This design was run with a modified .lib file in place of the original IHP SG13G2 PDK's. Gate delays, capacitances and power were changed (see the excerpt below), so these are not the results of the original IHP SG13G2. The PDK's .lef, .gds and wire RC files are unchanged.

==> src/rtl/ahb_apb_mon_pkg.sv <==
// Shared definitions for the AHB-to-APB bridge monitor.
//   apb_phase_e : phase register encoding (previous cycle's APB class)
//   NUM_CHECKS  : width of err_pulse / err_sticky
//   CHK_*       : bit index of each protocol check
//   HRESP_*     : AHB response encodings used by the SLVERR check
package ahb_apb_mon_pkg;

  typedef enum logic [1:0] {
    PH_IDLE  = 2'd0,
    PH_SETUP = 2'd1,
    PH_WAIT  = 2'd2
  } apb_phase_e;

  localparam int NUM_CHECKS = 7;

  localparam int CHK_ONEHOT    = 0;
  localparam int CHK_EN_NO_SEL = 1;
  localparam int CHK_PHASE     = 2;
  localparam int CHK_STABLE    = 3;
  localparam int CHK_RDATA     = 4;
  localparam int CHK_SLVERR    = 5;
  localparam int CHK_TIMEOUT   = 6;

  localparam logic [1:0] HRESP_OKAY  = 2'b00;
  localparam logic [1:0] HRESP_ERROR = 2'b01;

endpackage

==> src/rtl/ahb_apb_mon_sat_cnt.sv <==
// Saturating up-counter with synchronous clear.
//   clk, rst : clock, asynchronous active-high reset
//   inc      : count up by one (held at MAX once reached)
//   clr      : synchronous clear, has priority over inc
//   count    : current value
module ahb_apb_mon_sat_cnt #(
  parameter int               WIDTH = 16,
  parameter logic [WIDTH-1:0] MAX   = '1
) (
  input  logic             clk,
  input  logic             rst,
  input  logic             inc,
  input  logic             clr,
  output logic [WIDTH-1:0] count
);

  logic [WIDTH-1:0] count_q;

  always_ff @(posedge clk or posedge rst) begin
    if (rst) begin
      count_q <= '0;
    end else if (clr) begin
      count_q <= '0;
    end else if (inc && (count_q != MAX)) begin
      count_q <= count_q + WIDTH'(1);
    end
  end

  assign count = count_q;

endmodule

==> src/rtl/ahb_apb_bridge_monitor.sv <==
// Passive protocol monitor for the APB side of an AHB-to-APB bridge.
// Inputs : HCLK, HRESET (async, active-high), err_clear, the AHB request and
//          bridge response signals, and the full APB bus (all observe-only).
// Outputs: err_pulse  - one-cycle flag per check, the cycle after a violation
//          err_sticky - latched copy of err_pulse, cleared by err_clear
//          rd_count / wr_count - saturating counts of completed APB transfers
//          apb_state  - phase register (class of the previous cycle)
// APB handshake: a transfer completes on a cycle where PSEL is non-zero,
// PENABLE is high and PREADY is high; PENABLE with PREADY low is a wait state.
module ahb_apb_bridge_monitor
  import ahb_apb_mon_pkg::*;
#(
  parameter int ADDR_WIDTH     = 32,
  parameter int DATA_WIDTH     = 32,
  parameter int NUM_SLAVES     = 4,
  parameter int TIMEOUT_CYCLES = 16,
  parameter int CNT_WIDTH      = 16
) (
  input  logic                  HCLK,
  input  logic                  HRESET,
  input  logic                  err_clear,
  input  logic                  HSEL,
  input  logic [ADDR_WIDTH-1:0] HADDR,
  input  logic [1:0]            HTRANS,
  input  logic                  HWRITE,
  input  logic [DATA_WIDTH-1:0] HWDATA,
  input  logic [DATA_WIDTH-1:0] HRDATA,
  input  logic [1:0]            HRESP,
  input  logic                  HREADY_OUT,
  input  logic [NUM_SLAVES-1:0] PSEL,
  input  logic                  PENABLE,
  input  logic [ADDR_WIDTH-1:0] PADDR,
  input  logic                  PWRITE,
  input  logic [DATA_WIDTH-1:0] PWDATA,
  input  logic [DATA_WIDTH-1:0] PRDATA,
  input  logic                  PREADY,
  input  logic                  PSLVERR,
  output logic [6:0]            err_pulse,
  output logic [6:0]            err_sticky,
  output logic [CNT_WIDTH-1:0]  rd_count,
  output logic [CNT_WIDTH-1:0]  wr_count,
  output logic [1:0]            apb_state
);

  localparam int WAIT_W = $clog2(TIMEOUT_CYCLES + 1);

  // AHB request side is observed only through the bridge response signals.
  logic unused_ahb;
  assign unused_ahb = ^{HSEL, HADDR, HTRANS, HWRITE, HWDATA, HREADY_OUT};

  logic sel, setup, access, done, wait_cyc;
  assign sel      = |PSEL;
  assign setup    = sel & ~PENABLE;
  assign access   = sel & PENABLE;
  assign done     = access & PREADY;
  assign wait_cyc = access & ~PREADY;

  apb_phase_e              state_q, state_d;
  logic [NUM_SLAVES-1:0]   cap_psel_q;
  logic [ADDR_WIDTH-1:0]   cap_paddr_q;
  logic                    cap_pwrite_q;
  logic [DATA_WIDTH-1:0]   cap_pwdata_q;
  logic                    slverr_pend_q, slverr_pend_d;
  logic [NUM_CHECKS-1:0]   viol, err_pulse_q, err_sticky_q;
  logic [WAIT_W-1:0]       wait_cnt;

  always_comb begin
    state_d = PH_IDLE;
    if (setup)         state_d = PH_SETUP;
    else if (wait_cyc) state_d = PH_WAIT;
  end

  // SLVERR is only an error if the bridge fails to answer ERROR in both the
  // done cycle and the one after, so the done-cycle half is held here.
  assign slverr_pend_d = done & PSLVERR & (HRESP != HRESP_ERROR);

  always_comb begin
    viol = '0;
    viol[CHK_ONEHOT]    = (PSEL & (PSEL - NUM_SLAVES'(1))) != '0;
    viol[CHK_EN_NO_SEL] = PENABLE & ~sel;
    viol[CHK_PHASE]     = (state_q == PH_IDLE) ? access : ~access;
    viol[CHK_STABLE]    = (state_q != PH_IDLE) & access &
                          ((PSEL != cap_psel_q) | (PADDR != cap_paddr_q) |
                           (PWRITE != cap_pwrite_q) |
                           (PWRITE & (PWDATA != cap_pwdata_q)));
    viol[CHK_RDATA]     = done & ~PWRITE & (HRDATA != PRDATA);
    viol[CHK_SLVERR]    = slverr_pend_q & (HRESP != HRESP_ERROR);
    // Fires on the wait cycle that brings the count to TIMEOUT_CYCLES; the
    // counter then sits at its maximum so this compare cannot match again.
    viol[CHK_TIMEOUT]   = wait_cyc & (wait_cnt == WAIT_W'(TIMEOUT_CYCLES - 1));
  end

  always_ff @(posedge HCLK or posedge HRESET) begin
    if (HRESET) begin
      state_q       <= PH_IDLE;
      cap_psel_q    <= '0;
      cap_paddr_q   <= '0;
      cap_pwrite_q  <= 1'b0;
      cap_pwdata_q  <= '0;
      slverr_pend_q <= 1'b0;
      err_pulse_q   <= '0;
      err_sticky_q  <= '0;
    end else begin
      state_q       <= state_d;
      slverr_pend_q <= slverr_pend_d;
      if (setup) begin
        cap_psel_q   <= PSEL;
        cap_paddr_q  <= PADDR;
        cap_pwrite_q <= PWRITE;
        cap_pwdata_q <= PWDATA;
      end
      err_pulse_q  <= viol;
      // A violation in the clearing cycle keeps its bit set.
      err_sticky_q <= (err_clear ? '0 : err_sticky_q) | viol;
    end
  end

  ahb_apb_mon_sat_cnt #(.WIDTH(WAIT_W), .MAX(WAIT_W'(TIMEOUT_CYCLES))) u_wait_cnt (
    .clk(HCLK), .rst(HRESET), .inc(wait_cyc), .clr(~wait_cyc), .count(wait_cnt)
  );

  ahb_apb_mon_sat_cnt #(.WIDTH(CNT_WIDTH)) u_rd_cnt (
    .clk(HCLK), .rst(HRESET), .inc(done & ~PWRITE), .clr(1'b0), .count(rd_count)
  );

  ahb_apb_mon_sat_cnt #(.WIDTH(CNT_WIDTH)) u_wr_cnt (
    .clk(HCLK), .rst(HRESET), .inc(done & PWRITE), .clr(1'b0), .count(wr_count)
  );

  assign err_pulse  = err_pulse_q;
  assign err_sticky = err_sticky_q;
  assign apb_state  = state_q;

endmodule

==> config.mk <==
export PLATFORM = ihp-sg13g2
export DESIGN_NAME = ahb_apb_bridge_monitor
export DESIGN_NICKNAME = d
export VERILOG_FILES = /design/src/rtl/ahb_apb_mon_pkg.sv /design/src/rtl/ahb_apb_mon_sat_cnt.sv /design/src/rtl/ahb_apb_bridge_monitor.sv
export SDC_FILE = /design/constraint.sdc
export NUM_CORES = 1
export LEC_CHECK = 0
export ABC_AREA = 1
export BUFFER_PORTS_ARGS = -buffer_cell sg13g2_buf_2
export CAP_MARGIN = 10
export CELL_PAD_IN_SITES_DETAIL_PLACEMENT = 1
export CELL_PAD_IN_SITES_GLOBAL_PLACEMENT = 2
export CORE_MARGIN = 20
export CORE_UTILIZATION = 32
export CTS_CLUSTER_DIAMETER = 30
export DETAILED_ROUTE_END_ITERATION = 8
export GPL_ROUTABILITY_DRIVEN = 0
export LIB_FILES = /design/modified/sg13g2_stdcell_typ_1p20V_25C.lib
export PLACE_DENSITY = 0.8
export RECOVER_POWER = 100
export SYNTH_ARGS = -nofsm -noshare
export SYNTH_HDL_FRONTEND = slang
export SYNTH_SLANG_ARGS = --single-unit
export TNS_END_PERCENT = 10
==> constraint.sdc <==
create_clock -name HCLK -period 5.67 [get_ports HCLK]
set_input_delay 1.4175 -clock HCLK [delete_from_list [all_inputs] [get_ports HCLK]]
set_output_delay 1.4175 -clock HCLK [all_outputs]
set_load 0.02 [all_outputs]
==> ihp-sg13g2_excerpts/config.mk <==
# Some lines of ihp-sg13g2/config.mk
# A value set with ?= is a default, which the design's own settings replace.
export DONT_USE_CELLS += \
sg13g2_lgcp_1 \
sg13g2_sighold \
sg13g2_slgcp_1 \
sg13g2_dfrbp_2
export MIN_ROUTING_LAYER    ?= Metal2
export MAX_ROUTING_LAYER    ?= Metal5
==> ihp-sg13g2_excerpts/tech.lef <==
# Some lines of ihp-sg13g2/lef/sg13g2_tech.lef
LAYER Metal1
  TYPE ROUTING ;
  DIRECTION HORIZONTAL ;
  PITCH 0.42 ;
  WIDTH 0.16 ;
END Metal1
LAYER Metal2
  TYPE ROUTING ;
  DIRECTION VERTICAL ;
  PITCH 0.48 ;
  WIDTH 0.20 ;
END Metal2
LAYER Metal3
  TYPE ROUTING ;
  DIRECTION HORIZONTAL ;
  PITCH 0.42 ;
  WIDTH 0.20 ;
END Metal3
LAYER Metal4
  TYPE ROUTING ;
  DIRECTION VERTICAL ;
  PITCH 0.48 ;
  WIDTH 0.20 ;
END Metal4
LAYER Metal5
  TYPE ROUTING ;
  DIRECTION HORIZONTAL ;
  PITCH 0.42 ;
  WIDTH 0.20 ;
END Metal5
# Some lines of ihp-sg13g2/lef/sg13g2_stdcell.lef
SITE CoreSite
  CLASS CORE ;
  SIZE 0.48 BY 3.78 ;
END CoreSite
==> ihp-sg13g2_excerpts/setRC.tcl <==
# Some lines of ihp-sg13g2/setRC.tcl
# Resistance in kohm and capacitance in pF, per um of wire. Final timing uses extracted values instead.
set_layer_rc -layer Metal2 -resistance 2.53519E-03 -capacitance 1.69121E-04
set_layer_rc -layer Metal3 -resistance 1.54329E-03 -capacitance 1.82832E-04
set_layer_rc -layer Metal4 -resistance 6.31424E-04 -capacitance 1.66454E-04
set_layer_rc -layer Metal5 -resistance 6.84051E-04 -capacitance 8.57431E-05
set_wire_rc -signal -resistance 2.07259E-03 -capacitance 1.73072E-04
set_wire_rc -clock -resistance 2.48603E-03 -capacitance 1.44812E-04
==> ihp-sg13g2_excerpts/modified/cells.lib <==
/* modified .lib: these are not the original PDK's values */
/* Excerpt of the modified library that the flow read. Cells: for some kinds of gate, the type with
   the most total area after synthesis of run 1. Some cells of the worst setup path after layout of
   run 1 are included. Some of that path's arcs have their delay table, with only the index points
   near the path's slews and loads. The other tables are samples, cut to their first index points.
   Everything else is left out. */
/* /design/modified/sg13g2_stdcell_typ_1p20V_25C.lib (modified) */
library (sg13g2_stdcell_typ_1p20V_25C) {
  delay_model : table_lookup;
  capacitive_load_unit (1,pf);
  leakage_power_unit : "1pW";
  time_unit : "1ns";
  voltage_unit : "1V";
  nom_voltage : 1.2;
  power_lut_template (POWER_7x7ds1) {
    variable_1 : input_transition_time;
    variable_2 : total_output_net_capacitance;
  }
  lu_table_template (TIMING_DELAY_7x7ds1) {
    variable_1 : input_net_transition;
    variable_2 : total_output_net_capacitance;
  }
  power_lut_template (passive_POWER_7x1ds1) {
    variable_1 : input_transition_time;
  }
  cell (sg13g2_a21oi_1) {
    area : 9.072;
    cell_leakage_power : 290.772;
    pin (Y) {
      direction : "output";
      function : "!((A1*A2)+B1)";
      timing () {
        related_pin : "A1";
        timing_sense : negative_unate;
        timing_type : combinational;
        cell_rise (TIMING_DELAY_7x7ds1) {
          index_1 ("0.0186, 0.0966, 0.174");
          index_2 ("0.001, 0.0234, 0.039");
          values ( \
            "0.0591069, 0.225166, 0.338607", \
            "0.0915362, 0.266064, 0.38004", \
            "0.109288, 0.30045, 0.415876" \
          );
        }
      }
    }
    pin (A1) {
      direction : "input";
      capacitance : 0.00394824;
    }
    pin (A2) {
      direction : "input";
      capacitance : 0.00399483;
    }
    pin (B1) {
      direction : "input";
      capacitance : 0.00377056;
    }
  }
  cell (sg13g2_and3_1) {
    area : 12.7008;
    cell_leakage_power : 420.92;
    pin (X) {
      direction : "output";
      function : "(A*B*C)";
      timing () {
        related_pin : "A";
        timing_sense : positive_unate;
        timing_type : combinational;
        cell_rise (TIMING_DELAY_7x7ds1) {
          index_1 ("0.0186, 0.0966, 0.174");
          index_2 ("0.001, 0.0234, 0.039");
          values ( \
            "0.142942, 0.263158, 0.333059", \
            "0.193503, 0.314531, 0.38489", \
            "0.23031, 0.353778, 0.424172" \
          );
        }
      }
    }
    pin (A) {
      direction : "input";
      capacitance : 0.00316965;
    }
    pin (B) {
      direction : "input";
      capacitance : 0.00314301;
    }
    pin (C) {
      direction : "input";
      capacitance : 0.0031531;
    }
  }
  cell (sg13g2_buf_1) {
    area : 7.2576;
    cell_leakage_power : 146.722;
    pin (X) {
      direction : "output";
      function : "A";
      timing () {
        related_pin : "A";
        timing_sense : positive_unate;
        timing_type : combinational;
        cell_fall (TIMING_DELAY_7x7ds1) {
          index_1 ("0.0966, 0.174, 0.3294");
          index_2 ("0.039, 0.0648, 0.108");
          values ( \
            "0.345316, 0.457324, 0.644504", \
            "0.387118, 0.499424, 0.686529", \
            "0.447626, 0.560058, 0.747224" \
          );
        }
      }
    }
    pin (A) {
      direction : "input";
      capacitance : 0.00321401;
    }
  }
  cell (sg13g2_dfrbpq_1) {
    area : 48.9888;
    cell_leakage_power : 786.195;
    pin (Q) {
      direction : "output";
      function : "IQ";
      timing () {
        related_pin : "CLK";
        timing_sense : non_unate;
        timing_type : rising_edge;
        cell_rise (TIMING_DELAY_7x7ds1) {
          index_1 ("0.0186, 0.0966, 0.174");
          index_2 ("0.001, 0.0234, 0.039");
          values ( \
            "0.300119, 0.425388, 0.508554", \
            "0.372255, 0.498628, 0.582017", \
            "0.42154, 0.54768, 0.631048" \
          );
        }
      }
    }
    pin (CLK) {
      direction : "input";
      capacitance : 0.0026312;
      internal_power () {
        rise_power (passive_POWER_7x1ds1) {
          index_1 ("0.0186, 0.0966, 0.174");
          values ( \
            "0.0117096, 0.0113001, 0.0113281" \
          );
        }
      }
    }
    pin (D) {
      direction : "input";
      capacitance : 0.00134864;
    }
    pin (RESET_B) {
      direction : "input";
      capacitance : 0.00483233;
    }
    ff (IQ,IQN) {
      clear : "RESET_B'";
      clocked_on : "CLK";
      next_state : "D";
    }
  }
  cell (sg13g2_inv_1) {
    area : 5.4432;
    cell_leakage_power : 111.516;
    pin (Y) {
      direction : "output";
      function : "!(A)";
      timing () {
        related_pin : "A";
        timing_sense : negative_unate;
        timing_type : combinational;
        cell_rise (TIMING_DELAY_7x7ds1) {
          index_1 ("0.0186, 0.0966");
          index_2 ("0.001, 0.0234");
          values ( \
            "0.0234438, 0.0967825", \
            "0.0454101, 0.145212" \
          );
        }
      }
    }
    pin (A) {
      direction : "input";
      capacitance : 0.00369901;
    }
  }
  cell (sg13g2_mux2_1) {
    area : 18.144;
    cell_leakage_power : 684.822;
    pin (X) {
      direction : "output";
      function : "(!S*A0)+(S*A1)";
      timing () {
        related_pin : "A0";
        timing_sense : positive_unate;
        timing_type : combinational;
        cell_rise (TIMING_DELAY_7x7ds1) {
          index_1 ("0.0186, 0.0966, 0.174");
          index_2 ("0.001, 0.0234");
          values ( \
            "0.146971, 0.278346", \
            "0.213037, 0.345031", \
            "0.257994, 0.39165" \
          );
        }
      }
    }
    pin (A0) {
      direction : "input";
      capacitance : 0.00294738;
    }
    pin (A1) {
      direction : "input";
      capacitance : 0.00305769;
    }
    pin (S) {
      direction : "input";
      capacitance : 0.00535333;
    }
  }
  cell (sg13g2_nand2_1) {
    area : 7.2576;
    cell_leakage_power : 174.678;
    pin (Y) {
      direction : "output";
      function : "!(A*B)";
      timing () {
        related_pin : "A";
        timing_sense : negative_unate;
        timing_type : combinational;
        cell_fall (TIMING_DELAY_7x7ds1) {
          index_1 ("0.174, 0.3294, 0.6408");
          index_2 ("0.001, 0.0234");
          values ( \
            "0.0874777, 0.267593", \
            "0.110834, 0.342016", \
            "0.143957, 0.451834" \
          );
        }
      }
    }
    pin (A) {
      direction : "input";
      capacitance : 0.00401144;
    }
    pin (B) {
      direction : "input";
      capacitance : 0.00413959;
    }
  }
  cell (sg13g2_nor2_1) {
    area : 7.2576;
    cell_leakage_power : 159.213;
    pin (Y) {
      direction : "output";
      function : "!(A+B)";
      internal_power () {
        related_pin : "B";
        rise_power (POWER_7x7ds1) {
          index_1 ("0.0186, 0.0966, 0.174");
          index_2 ("0.001, 0.0234, 0.039");
          values ( \
            "0.00208262, 0.00247215, 0.00247449", \
            "0.00200484, 0.002236, 0.00226911", \
            "0.00214851, 0.00221537, 0.00223312" \
          );
        }
      }
    }
    pin (A) {
      direction : "input";
      capacitance : 0.00395288;
    }
    pin (B) {
      direction : "input";
      capacitance : 0.00379478;
    }
  }
  cell (sg13g2_nor3_2) {
    area : 16.3296;
    pin (Y) {
      direction : "output";
      function : "!(A+B+C)";
      timing () {
        related_pin : "C";
        timing_sense : negative_unate;
        timing_type : combinational;
        cell_rise (TIMING_DELAY_7x7ds1) {
          index_1 ("0.0966, 0.174, 0.3294, 0.6408");
          index_2 ("0.001, 0.0468");
          values ( \
            "0.0834329, 0.339407", \
            "0.100549, 0.376138", \
            "0.124066, 0.44737", \
            "0.15805, 0.56389" \
          );
        }
      }
    }
    pin (A) {
      direction : "input";
      capacitance : 0.0074876;
    }
    pin (B) {
      direction : "input";
      capacitance : 0.00747734;
    }
    pin (C) {
      direction : "input";
      capacitance : 0.0072434;
    }
  }
  cell (sg13g2_o21ai_1) {
    area : 9.072;
    cell_leakage_power : 286.206;
    pin (Y) {
      direction : "output";
      function : "!((A1+A2)*B1)";
      timing () {
        related_pin : "A1";
        timing_sense : negative_unate;
        timing_type : combinational;
        cell_rise (TIMING_DELAY_7x7ds1) {
          index_1 ("0.0186, 0.0966, 0.174");
          index_2 ("0.001, 0.0234, 0.039");
          values ( \
            "0.126999, 0.424891, 0.62887", \
            "0.181162, 0.486461, 0.690977", \
            "0.21638, 0.539153, 0.744418" \
          );
        }
      }
    }
    pin (A1) {
      direction : "input";
      capacitance : 0.00350641;
    }
    pin (A2) {
      direction : "input";
      capacitance : 0.00347422;
    }
    pin (B1) {
      direction : "input";
      capacitance : 0.00333802;
    }
  }
  cell (sg13g2_xnor2_1) {
    area : 14.5152;
    cell_leakage_power : 496.656;
    pin (Y) {
      direction : "output";
      function : "!(A^B)";
      timing () {
        related_pin : "A";
        timing_sense : non_unate;
        timing_type : combinational;
        cell_rise (TIMING_DELAY_7x7ds1) {
          index_1 ("0.0186, 0.0966, 0.174");
          index_2 ("0.001, 0.0234, 0.039");
          values ( \
            "0.08377, 0.287079, 0.425574", \
            "0.126184, 0.336618, 0.475674", \
            "0.152533, 0.379405, 0.519662" \
          );
        }
      }
      internal_power () {
        related_pin : "B";
        rise_power (POWER_7x7ds1) {
          index_1 ("0.0186, 0.0966, 0.174");
          index_2 ("0.001, 0.0234, 0.039");
          values ( \
            "0.0105797, 0.0105357, 0.0102957", \
            "0.0101312, 0.0103409, 0.01029", \
            "0.0101387, 0.0103594, 0.0102863" \
          );
        }
      }
    }
    pin (A) {
      direction : "input";
      capacitance : 0.00601532;
    }
    pin (B) {
      direction : "input";
      capacitance : 0.00544449;
    }
  }
}
The following results are with the modified .lib, not the original.
-- Word-level counts from Yosys, hierarchy flattened
Cells that the tools add are included.
- add/subtract/negate cells: 4
- $mul: 0
- divide/modulo/power cells: 0
- magnitude comparators: 0
- equal/unequal tests: 11
- shifts and indexed selects: 0
- mux-type cells: 6
- bitwise gates (word level): 25
- reductions and logical operators: 7
- operator list (operator ; number):
    != test 32 bit ; 3
    adder 16 x 1 -> 16 bit (second input constant) ; 2
    != test 16 bit (second input constant) ; 2
    AND 1 bit ; 15
    two-way mux 5 bit ; 2
    two-way mux 7 bit ; 1
    bitwise OR 7 bit ; 1
    adder 5 x 1 -> 5 bit (second input constant) ; 1
    equality test 5 x 4 -> 1 bit (second input constant) ; 1
    != test 5 bit (second input constant) ; 1
    inverter 1 bit ; 5
    AND 4 bit ; 1
    two-way mux 2 bit ; 2
    != test 4 bit ; 1
    nonzero test 4 bit ; 1
    OR reduction 4 bit ; 1
    subtractor 4 x 1 -> 4 bit (second input constant) ; 1
    logical AND 1 bit ; 3
    bitwise OR 1 bit ; 3
    zero test 2 bit ; 1
    != test 2 x 1 -> 1 bit (second input constant) ; 1
    != test 2 bit (second input constant) ; 1
    nonzero test 2 bit ; 1
    two-way mux 1 bit ; 1
    != test 1 bit ; 1
- register bits after elaboration: 123
- bits in latches: 0
- RAM bits: 0
- ROM bits: 0
- input port bits: 210
- output and inout bits: 48
- logic and storage cells: 64
- memories kept: 0

-- Longest topological paths before layout
Gate-level depths: netlist of run 1.
- word-level depth: 6
- depth in mapped cells: 12
- gate-level depth less buffers: 12

-- By module
A second synthesis of run 1 with hierarchy kept.
- cells, all modules: 816
- area, all modules: 12464.5 sq um
- by module, submodules not included (module ; times used ; cells an instance ; area each (sq um) ; sequential area each (sq um)):
    ahb_apb_bridge_monitor ; 1 ; 524 ; 8476.4 ; 4213.0
    ahb_apb_mon_sat_cnt (u_rd_cnt ...) ; 2 ; 131 ; 1772.7 ; 783.8
    ahb_apb_mon_sat_cnt (u_wait_cnt) ; 1 ; 30 ; 442.7 ; 244.9

-- Worst setup path after synthesis of run 1
Ideal clock, no wire load.
- path type: input port to flip-flop
- start point: input PSEL[0]
- end point: register cap_psel_q[3]
- library setup time: 272 ps
- arrival time: 3070 ps
- required time: 5398 ps
- path slack: 2327 ps
- stages: 8
- path buffers: 3
- cells stage by stage: nor3_1 > inv_1 > nor2_1 > nor2_1 > buf_1 > buf_1 > buf_1 > a21oi_1
- word-level cells in the longest chain between the ends: 2
- RTL lines (what ; RTL line ; RTL):
    from (decl) ; ahb_apb_bridge_monitor.sv:30 ; input logic [NUM_SLAVES-1:0] PSEL,
    OR reduction 4 bit ; ahb_apb_bridge_monitor.sv:52 ; assign sel = |PSEL;
    AND 1 bit ; ahb_apb_bridge_monitor.sv:53 ; assign setup = sel & ~PENABLE;
    to (signal assigned) ; ahb_apb_bridge_monitor.sv:96 ; cap_psel_q <= '0;
    to (signal assigned) ; ahb_apb_bridge_monitor.sv:107 ; cap_psel_q <= PSEL;
    to (decl) ; ahb_apb_bridge_monitor.sv:59 ; logic [NUM_SLAVES-1:0] cap_psel_q;
Every way passes these cells.
A chain may end at the register's enable or synchronous reset.

-- Worst setup path after layout of run 1
- start point: register u_rd_cnt.count_q[0] (netlist: u_rd_cnt.count[0])
- end point: register u_rd_cnt.count_q[11] (netlist: u_rd_cnt.count[11])
- word-level cells in the longest chain between the ends: 2
- elaborated cells between the ends (all ways): 3
- classes of those cells: 1 x add/sub; 1 x eq/ne; 1 x reduce/logical
- RTL lines (what ; RTL line ; RTL):
    from (decl) ; ahb_apb_mon_sat_cnt.sv:17 ; logic [WIDTH-1:0] count_q;
    from (signal assigned) ; ahb_apb_mon_sat_cnt.sv:25 ; count_q <= count_q + WIDTH'(1);
    branches (longest 2 deep; another with adder 16 x 1 -> 16 bit) ; -- ;
Several ways; the timed one is not identified.

-- Cells and area after synthesis of run 1, for the excerpt's cell types
- instances and area (cell type ; number ; total area (sq um)):
    dfrbpq_1 ; 123 ; 6025.6
    nor2_1 ; 124 ; 899.9
    xnor2_1 ; 60 ; 870.9
    mux2_1 ; 40 ; 725.8
    inv_1 ; 78 ; 424.6
    nand2_1 ; 34 ; 246.8
    a21oi_1 ; 27 ; 244.9
    nor3_2 ; 8 ; 130.6
    buf_1 ; 13 ; 94.3
    o21ai_1 ; 9 ; 81.6
    and3_1 ; 1 ; 12.7
    types not in the excerpt (16) ; 179 ; 1961.1
    all cells ; 696 ; 11718.9

-- Cell delays on the worst setup path of the routed design of run 1
With extracted wires. A load is pins plus wire; the timer also models wire resistance, so a delay can differ from the table's value at that load.
- path type: flip-flop to flip-flop
- clock arrival at the launching flip-flop: 0.9363 ns
- arc by arc (cell type ; arc ; edge in and out ; wire delay to the input (ns) ; input slew (ns) ; fanout ; load capacitance (pF) ; arc delay (ns)):
    dfrbpq_1 ; CLK to Q ; rise to rise ; 0.0000 ; 0.0500 ; 5 ; 0.0329 ; 0.5052
    nand2_1 ; A to Y ; rise to fall ; 0.0002 ; 0.2661 ; 3 ; 0.0159 ; 0.2412
    nor3_1 ; C to Y ; fall to rise ; 0.0001 ; 0.1950 ; 5 ; 0.0377 ; 0.5392
    nand3_1 ; A to Y ; rise to fall ; 0.0009 ; 0.5919 ; 3 ; 0.0186 ; 0.4442
    nor3_2 ; C to Y ; fall to rise ; 0.0001 ; 0.3598 ; 2 ; 0.0112 ; 0.2009
    nand3_1 ; A to Y ; rise to fall ; 0.0001 ; 0.1760 ; 2 ; 0.0143 ; 0.2463
    nor3_2 ; C to Y ; fall to rise ; 0.0001 ; 0.2147 ; 2 ; 0.0146 ; 0.1918
    nand2_1 ; A to Y ; rise to fall ; 0.0003 ; 0.1748 ; 2 ; 0.0089 ; 0.1511
    nor3_1 ; C to Y ; fall to rise ; 0.0000 ; 0.1156 ; 7 ; 0.0465 ; 0.5940
    nor2_2 ; B to Y ; rise to fall ; 0.0004 ; 0.7152 ; 6 ; 0.0457 ; 0.3446
    buf_1 ; A to X ; fall to fall ; 0.0005 ; 0.2547 ; 8 ; 0.0677 ; 0.5425
    nor2_1 ; B to Y ; fall to rise ; 0.0003 ; 0.4162 ; 1 ; 0.0066 ; 0.1805
    nor2_1 ; B to Y ; rise to fall ; 0.0001 ; 0.1538 ; 1 ; 0.0019 ; 0.0662
- arrival time: 5.1873 ns
- required time: 6.3842 ns
- path slack: 1.1969 ns

The following results are with the modified .lib, not the original.
==> results.toml, run 1 <==
[timing]
maxSlewViolCount = 0
slew_headroom_pct = 71.5
fin_crit_sh_pct = 78.9
rsz0062_at_grt = "false"
min_period_ps = 4470
clock_skew_ps = 19.4
final-setup-viol-count = 0
max_freq_mhz = 224
drv_fanout = 1
fin_hold_ws_ps = 494
worstMarginPinSlew_ps = 715
fin_ws_ps = 1200
hold_violations = 0
fin_tns_setup_ps = 0

[route]
drt_iter0_drc = 145
vias = 5341
dr.pass1.iters = 4
drt-wirelength-per-cell_um = 27.7
ant_nets = 0
drt-total-wl_mm = 26.7
post-route-drc-count = 0
avgViaCountPerCell = 5.52

[floorplanning]
initial_utilization_pct = 33.1
die_area_um2 = 53500
die_h_um = 231
io_pins = 258
taps = 0
rows = 49
die_w_um = 231
core_um2 = 35400

[logic_synthesis]
synth_commonest_cells = "nor2_1, dfrbpq_1, inv_1"
synthFlopType = "dfrbpq_1"
syn-instance-count = 696
synth_area_leader_cell = "dfrbpq_1"
ys_types = 27
synth.avg_cell_area_um2 = 16.8
synth_most_common_cell = "nor2_1"
netlist_area_um2 = 11700
ys_ff_latch = 123
synth_top_area_share_pct = 51.4
synth.area.top_cells = "dfrbpq_1, nor2_1, xnor2_1"
seq_area_frac_synth_pct = 51.4
synth_nets = 906
ys_warn_count = 1

[power]
p_sw_w = 0.000799
p_sw_share_pct = 22.0
intPower_w = 0.00283
ir_worst_vdd_mv = 3.58
power_density_nw_per_um2 = 242
pwr-share-clk_pct = 43.2
seq_power_share_pct = 42.1
leakage_nw = 1890
pwr-share-comb_pct = 14.7

[worst_setup_path]
start_kind = "flip-flop"
crit_type = "flip-flop to flip-flop"
cp_data_required_time_ps = 6380
end_kind = "flip-flop"
crit_arrival_ps = 5190
critPathMaxFanout = 8
reg2reg_slack_ps = 1200

[clocking]
clk_pin_slew_ps = 50
h-tree-depth = 5
cts_tree = "done"
cts.path.max_buffers = 3
post_cts_resized = 0
cts_buffers = 49
cts_setup_buffers = 0
postCtsHoldBufs = 0
clk_latency_ps = 950
cts_root_buf = "buf_8"
cts.sinks = 123

[place]
dpl_cell_area_um2 = 13600
dp_hpwl_mm = 21.5
io_buffers = 188
pre_cts_ws_ps = 1100

[run_status]
status = "finished with violations"
failed_checks = "fanout limit"

[global_route]
grt_max_degree = 17
overflow = 0
grt_pass1_vias = 6145
grt_pass1_wl_mm = 41.3
track_usage_pct = 6.74
antenna_found_initial = 0

[final_layout]
fillers = 2458
final_util_pct = 42.3
areaGrowthSynthToFinish_pct = 27.9
nets = 1174
drive_gt1_share_pct = 20.7
antennaDiodeCount = 0
seqCellArea_um2 = 6030
multiInputGateArea_um2 = 5050
fin_area_um2 = 15000

[run]
drv_cap = 0

[worst_hold_path]
hold_path.class = "flip-flop to flip-flop"
power groups by stage:
stage	clock, W	combinational [W]	sequential (W)
3_5_place_dp	0	0.000578	0.00155
5_1_grt	0.00165	0.000595	0.00155
4_1_cts	0.00159	0.000581	0.00154
2_1_floorplan	0	0.000316	0.00159
6_report	0.00157	0.000534	0.00153
3_3_place_gp	0	0.000568	0.00155
critical path: stages (launching register included):
cell	delay, ps
dfrbpq_1	510
nand2_1	240
nor3_1	540
nand3_1	440
nor3_2	200
nand3_1	250
nor3_2	190
nand2_1	150
nor3_1	590
nor2_2	340
buf_1	540
nor2_1	180
nor2_1	70
metrics by stage:
stage | total power [W] | instances
6_report | 0.00363 | 967
5_1_grt | 0.00379 | 967
4_1_cts | 0.00371 | 967
3_5_place_dp | 0.00213 | 913
3_3_place_gp | 0.00212 | 913
2_1_floorplan | 0.00191 | 696
registers in the layout, summed over array words and instances (netlist names), 2 cells and up:
| name | flops |
|---|---|
| err_pulse | 7 |
| u_wr_cnt.count | 16 |
| cap_pwdata_q | 32 |
| u_wait_cnt.count | 5 |
| cap_psel_q | 4 |
| u_rd_cnt.count | 16 |
| cap_paddr_q | 32 |
| apb_state | 2 |
| err_sticky | 7 |
cells by family (layout without fill, tap and decap cells):
kind of cell / count (synthesis) / after routing / share of synthesized area [%]
AND/OR/NAND/NOR: 293 / 293 / 21.4
flip-flops: 123 / 123 / 51.4
buffers and inverters: 95 / 366 / 5.03
XOR/XNOR: 91 / 91 / 11.3
AO/OA/AOI/OAI: 54 / 54 / 4.67
multiplexers: 40 / 40 / 6.19
path summary, 6_finish.rpt:
| check | start | end | depth (start not counted) |
|---|---|---|---|
| setup / recovery | u_rd_cnt.count[0] | u_rd_cnt.count[11] | 12 |
| hold / removal | slverr_pend_q | err_pulse[5] | 1 |
| setup reg to reg | u_rd_cnt.count[0] | u_rd_cnt.count[11] | 12 |
| hold reg to reg | slverr_pend_q | err_pulse[5] | 1 |
| max in group asynchronous | HRESET | cap_psel_q[1] | 5 |
| min in group asynchronous | HRESET | cap_pwdata_q[3] | 3 |
final cells by class:
class	instances	share of cell area [%]
Sequential cell	123	40.2
Inverter	78	2.83
Multi-Input combinational cell	478	33.7
Clock buffer	54	10.3
Timing Repair Buffer	234	13.0
layer usage:
layer   GRT usage, %  part of all wire (%)  routed length (µm)  vias to the layer above
Metal3          10.8                    44               11800                       16
Metal1             -                     -                   -                     2906
Metal2          16.7                    55               14700                     2419
Metal5             0                     0                   0                        -
Metal4         0.138                  0.85                 228                        0
cell usage in the layout (no fill, tap or decap), types with 15 or more instances in the layout:
master / instances
a21oi_1: 27
buf_1: 102
buf_16: 16
buf_2: 137
buf_8: 33
dfrbpq_1: 123
inv_1: 78
mux2_1: 40
nand2_1: 37
nand3_1: 15
nand4_1: 16
nor2_1: 125
nor2b_1: 17
nor3_1: 52
xnor2_1: 60
xor2_1: 31
(Power assumes the default switching activity.)
==> run 2: changes to the inputs <==
==> constraint.sdc (replaced) <==
create_clock -name HCLK -period 4.55 [get_ports HCLK]
set_input_delay 1.1375 -clock HCLK [delete_from_list [all_inputs] [get_ports HCLK]]
set_output_delay 1.1375 -clock HCLK [all_outputs]
set_load 0.02 [all_outputs]
The following results are with the modified .lib, not the original.
==> run 2 against run 1 <==
  * The run still ends with fanout limit unresolved
  * Count of clock-buffer cells in the layout unchanged
  * Final area up 0.55%
  * Largest power group unchanged
  * Largest cell class unchanged
  * Wire length about the same
  * Die area unchanged
  * Utilization up 0.23 points
==> results.toml, run 2 (synthesized netlist as in run 1, its figures left out) <==
[run_status]
status = "finished with violations"
failed_checks = "fanout limit"

[clocking]
cts_setup_buffers = 0
cts_root_buf = "buf_8"
cts_buffers = 49
post_cts_resized = 0
cts.path.max_buffers = 3
clk_pin_slew_ps = 50
clk_latency_ps = 950
cts.sinks = 123
postCtsHoldBufs = 0
cts_tree = "done"
h-tree-depth = 5

[route]
post-route-drc-count = 0
avgViaCountPerCell = 5.49
dr.pass1.iters = 4
drt-wirelength-per-cell_um = 27.5
vias = 5341
drt-total-wl_mm = 26.7
metal3_length_mm = 11.6
metal4_length_um = 237
drt_iter0_drc = 153
ant_nets = 0
wl_metal2_mm = 14.9

[timing]
rsz0062_at_grt = "false"
slew_headroom_pct = 69.1
hold_violations = 0
maxSlewViolCount = 0
fin_tns_setup_ps = 0
final-setup-viol-count = 0
worstMarginPinSlew_ps = 774
drv_fanout = 1
max_freq_mhz = 257
fin_hold_ws_ps = 452
fin_crit_sh_pct = 85.5
min_period_ps = 3890
clock_skew_ps = 10.1

[worst_setup_path]
critPathMaxStageDelay_ps = 650
end_kind = "flip-flop"
critical_path.cell_chain = "nand2_2 > nor3_2 > nand3_1 > nor3_2 > nand3_1 > nor3_2 > nand2_1 > nor3_1 > nor2_2 > buf_4 > nor2_1 > nor2_1"
cp_top_family = "simple AND/OR/NAND/NOR gates"
crit_type = "flip-flop to flip-flop"
cp_data_required_time_ps = 5270
crit_top_cell = "nor3_2"
r2r_start = "u_rd_cnt.count[0]"
crit_arrival_ps = 4610
cp.buffers_inverters = 1
slowest_stage = "nor3_1"
cp-startpoint = "u_rd_cnt.count[0]"
crit_cells = 12
critPathMaxFanout = 7
start_kind = "flip-flop"
reg2regPathDepth = 12

[place]
io_buffers = 188
dp_hpwl_mm = 21.7

[floorplanning]
die_h_um = 231
initial_utilization_pct = 33.1
die_area_um2 = 53500
taps = 0
rows = 49
io_pins = 258
core_um2 = 35400
die_w_um = 231

[power]
ir_worst_vdd_mv = 4.02
p_sw_w = 0.00100
power_density_nw_per_um2 = 301
seq_power_share_pct = 42.1
leakage_nw = 1870
intPower_w = 0.00353
pwr-share-comb_pct = 14.9
p_sw_share_pct = 22.1
pwr-share-clk_pct = 43.0

[final_layout]
drive_gt1_share_pct = 21.2
nets = 1180
reg_top3 = "cap_paddr_q x32, cap_pwdata_q x32"
antennaDiodeCount = 0
areaGrowthSynthToFinish_pct = 28.5
final_cell_mix = "buf_2, nor2_1, dfrbpq_1"
layout_commonest_cell = "buf_2"

[global_route]
track_usage_pct = 6.75
grt_max_degree = 17
antenna_found_initial = 0
grt_pass1_wl_mm = 41.7
grt_pass1_vias = 6015
overflow = 0

[run]
drv_cap = 0

[worst_hold_path]
hold_depth = 3
hold_path.class = "primary input to flip-flop"
hp-start = "PSLVERR"
-- run 2: cell count changes in the layout (fill, tap and decap cells not counted) --
cell,before,now
buf_2,137,138
nor3_2,2,6
nand2_2,1,3
buf_4,0,1
nand2_1,37,35
nor3_1,52,48
nor2_1,125,127
buf_1,102,106
nor2_2,11,9
-- run 2: cell type report --
cell class,count,area [µm²]
Clock buffer,54,1540
Inverter,78,425
Timing Repair Buffer,240,2000
Sequential cell,123,6030
Fill cell,2488,20300
Multi-Input combinational cell,478,5070
-- run 2: worst min-delay path, cell delays in order --
cell	delay (ps)
buf_2	110
inv_1	40
nor3_1	40
-- run 2: per-layer routing --
metal | GRT usage [%] | part of all wire [%]
Metal5 | 0 | 0
Metal2 | 17.1 | 56
Metal4 | 0 | 0.89
Metal3 | 10.6 | 43
-- run 2: power groups by stage --
stage / logic, W / registers (W) / clock network [W]
finish: 0.000676 / 0.00191 / 0.00195
global route: 0.000752 / 0.00193 / 0.00204
CTS: 0.000729 / 0.00192 / 0.00198
detailed placement: 0.000726 / 0.00194 / 0
global placement: 0.000711 / 0.00193 / 0
floorplan: 0.000394 / 0.00198 / 0
-- run 2: path summary, 6_finish.rpt --
kind / end / slack, ps
max in group asynchronous: u_rd_cnt.count[3] / 2430
min: slverr_pend_q / 450
min reg2reg: err_pulse[5] / 500
max reg2reg: u_rd_cnt.count[4] / 660
min in group asynchronous: err_pulse[5] / 820
max: u_rd_cnt.count[4] / 660
-- run 2: per-stage QoR --
stage | util, % | total power [W] | instances | cell area [µm²] | setup WS [ps]
3_3_place_gp | 38.7 | 0.00265 | 919 | 13700 | 630
4_1_cts | 43.0 | 0.00462 | 973 | 15200 | 1060
6_report | 42.6 | 0.00454 | 973 | 15100 | 659
3_5_place_dp | 38.7 | 0.00266 | 919 | 13700 | 632
2_1_floorplan | - | 0.00238 | 696 | 11700 | 377
5_1_grt | 42.6 | 0.00472 | 973 | 15100 | 386
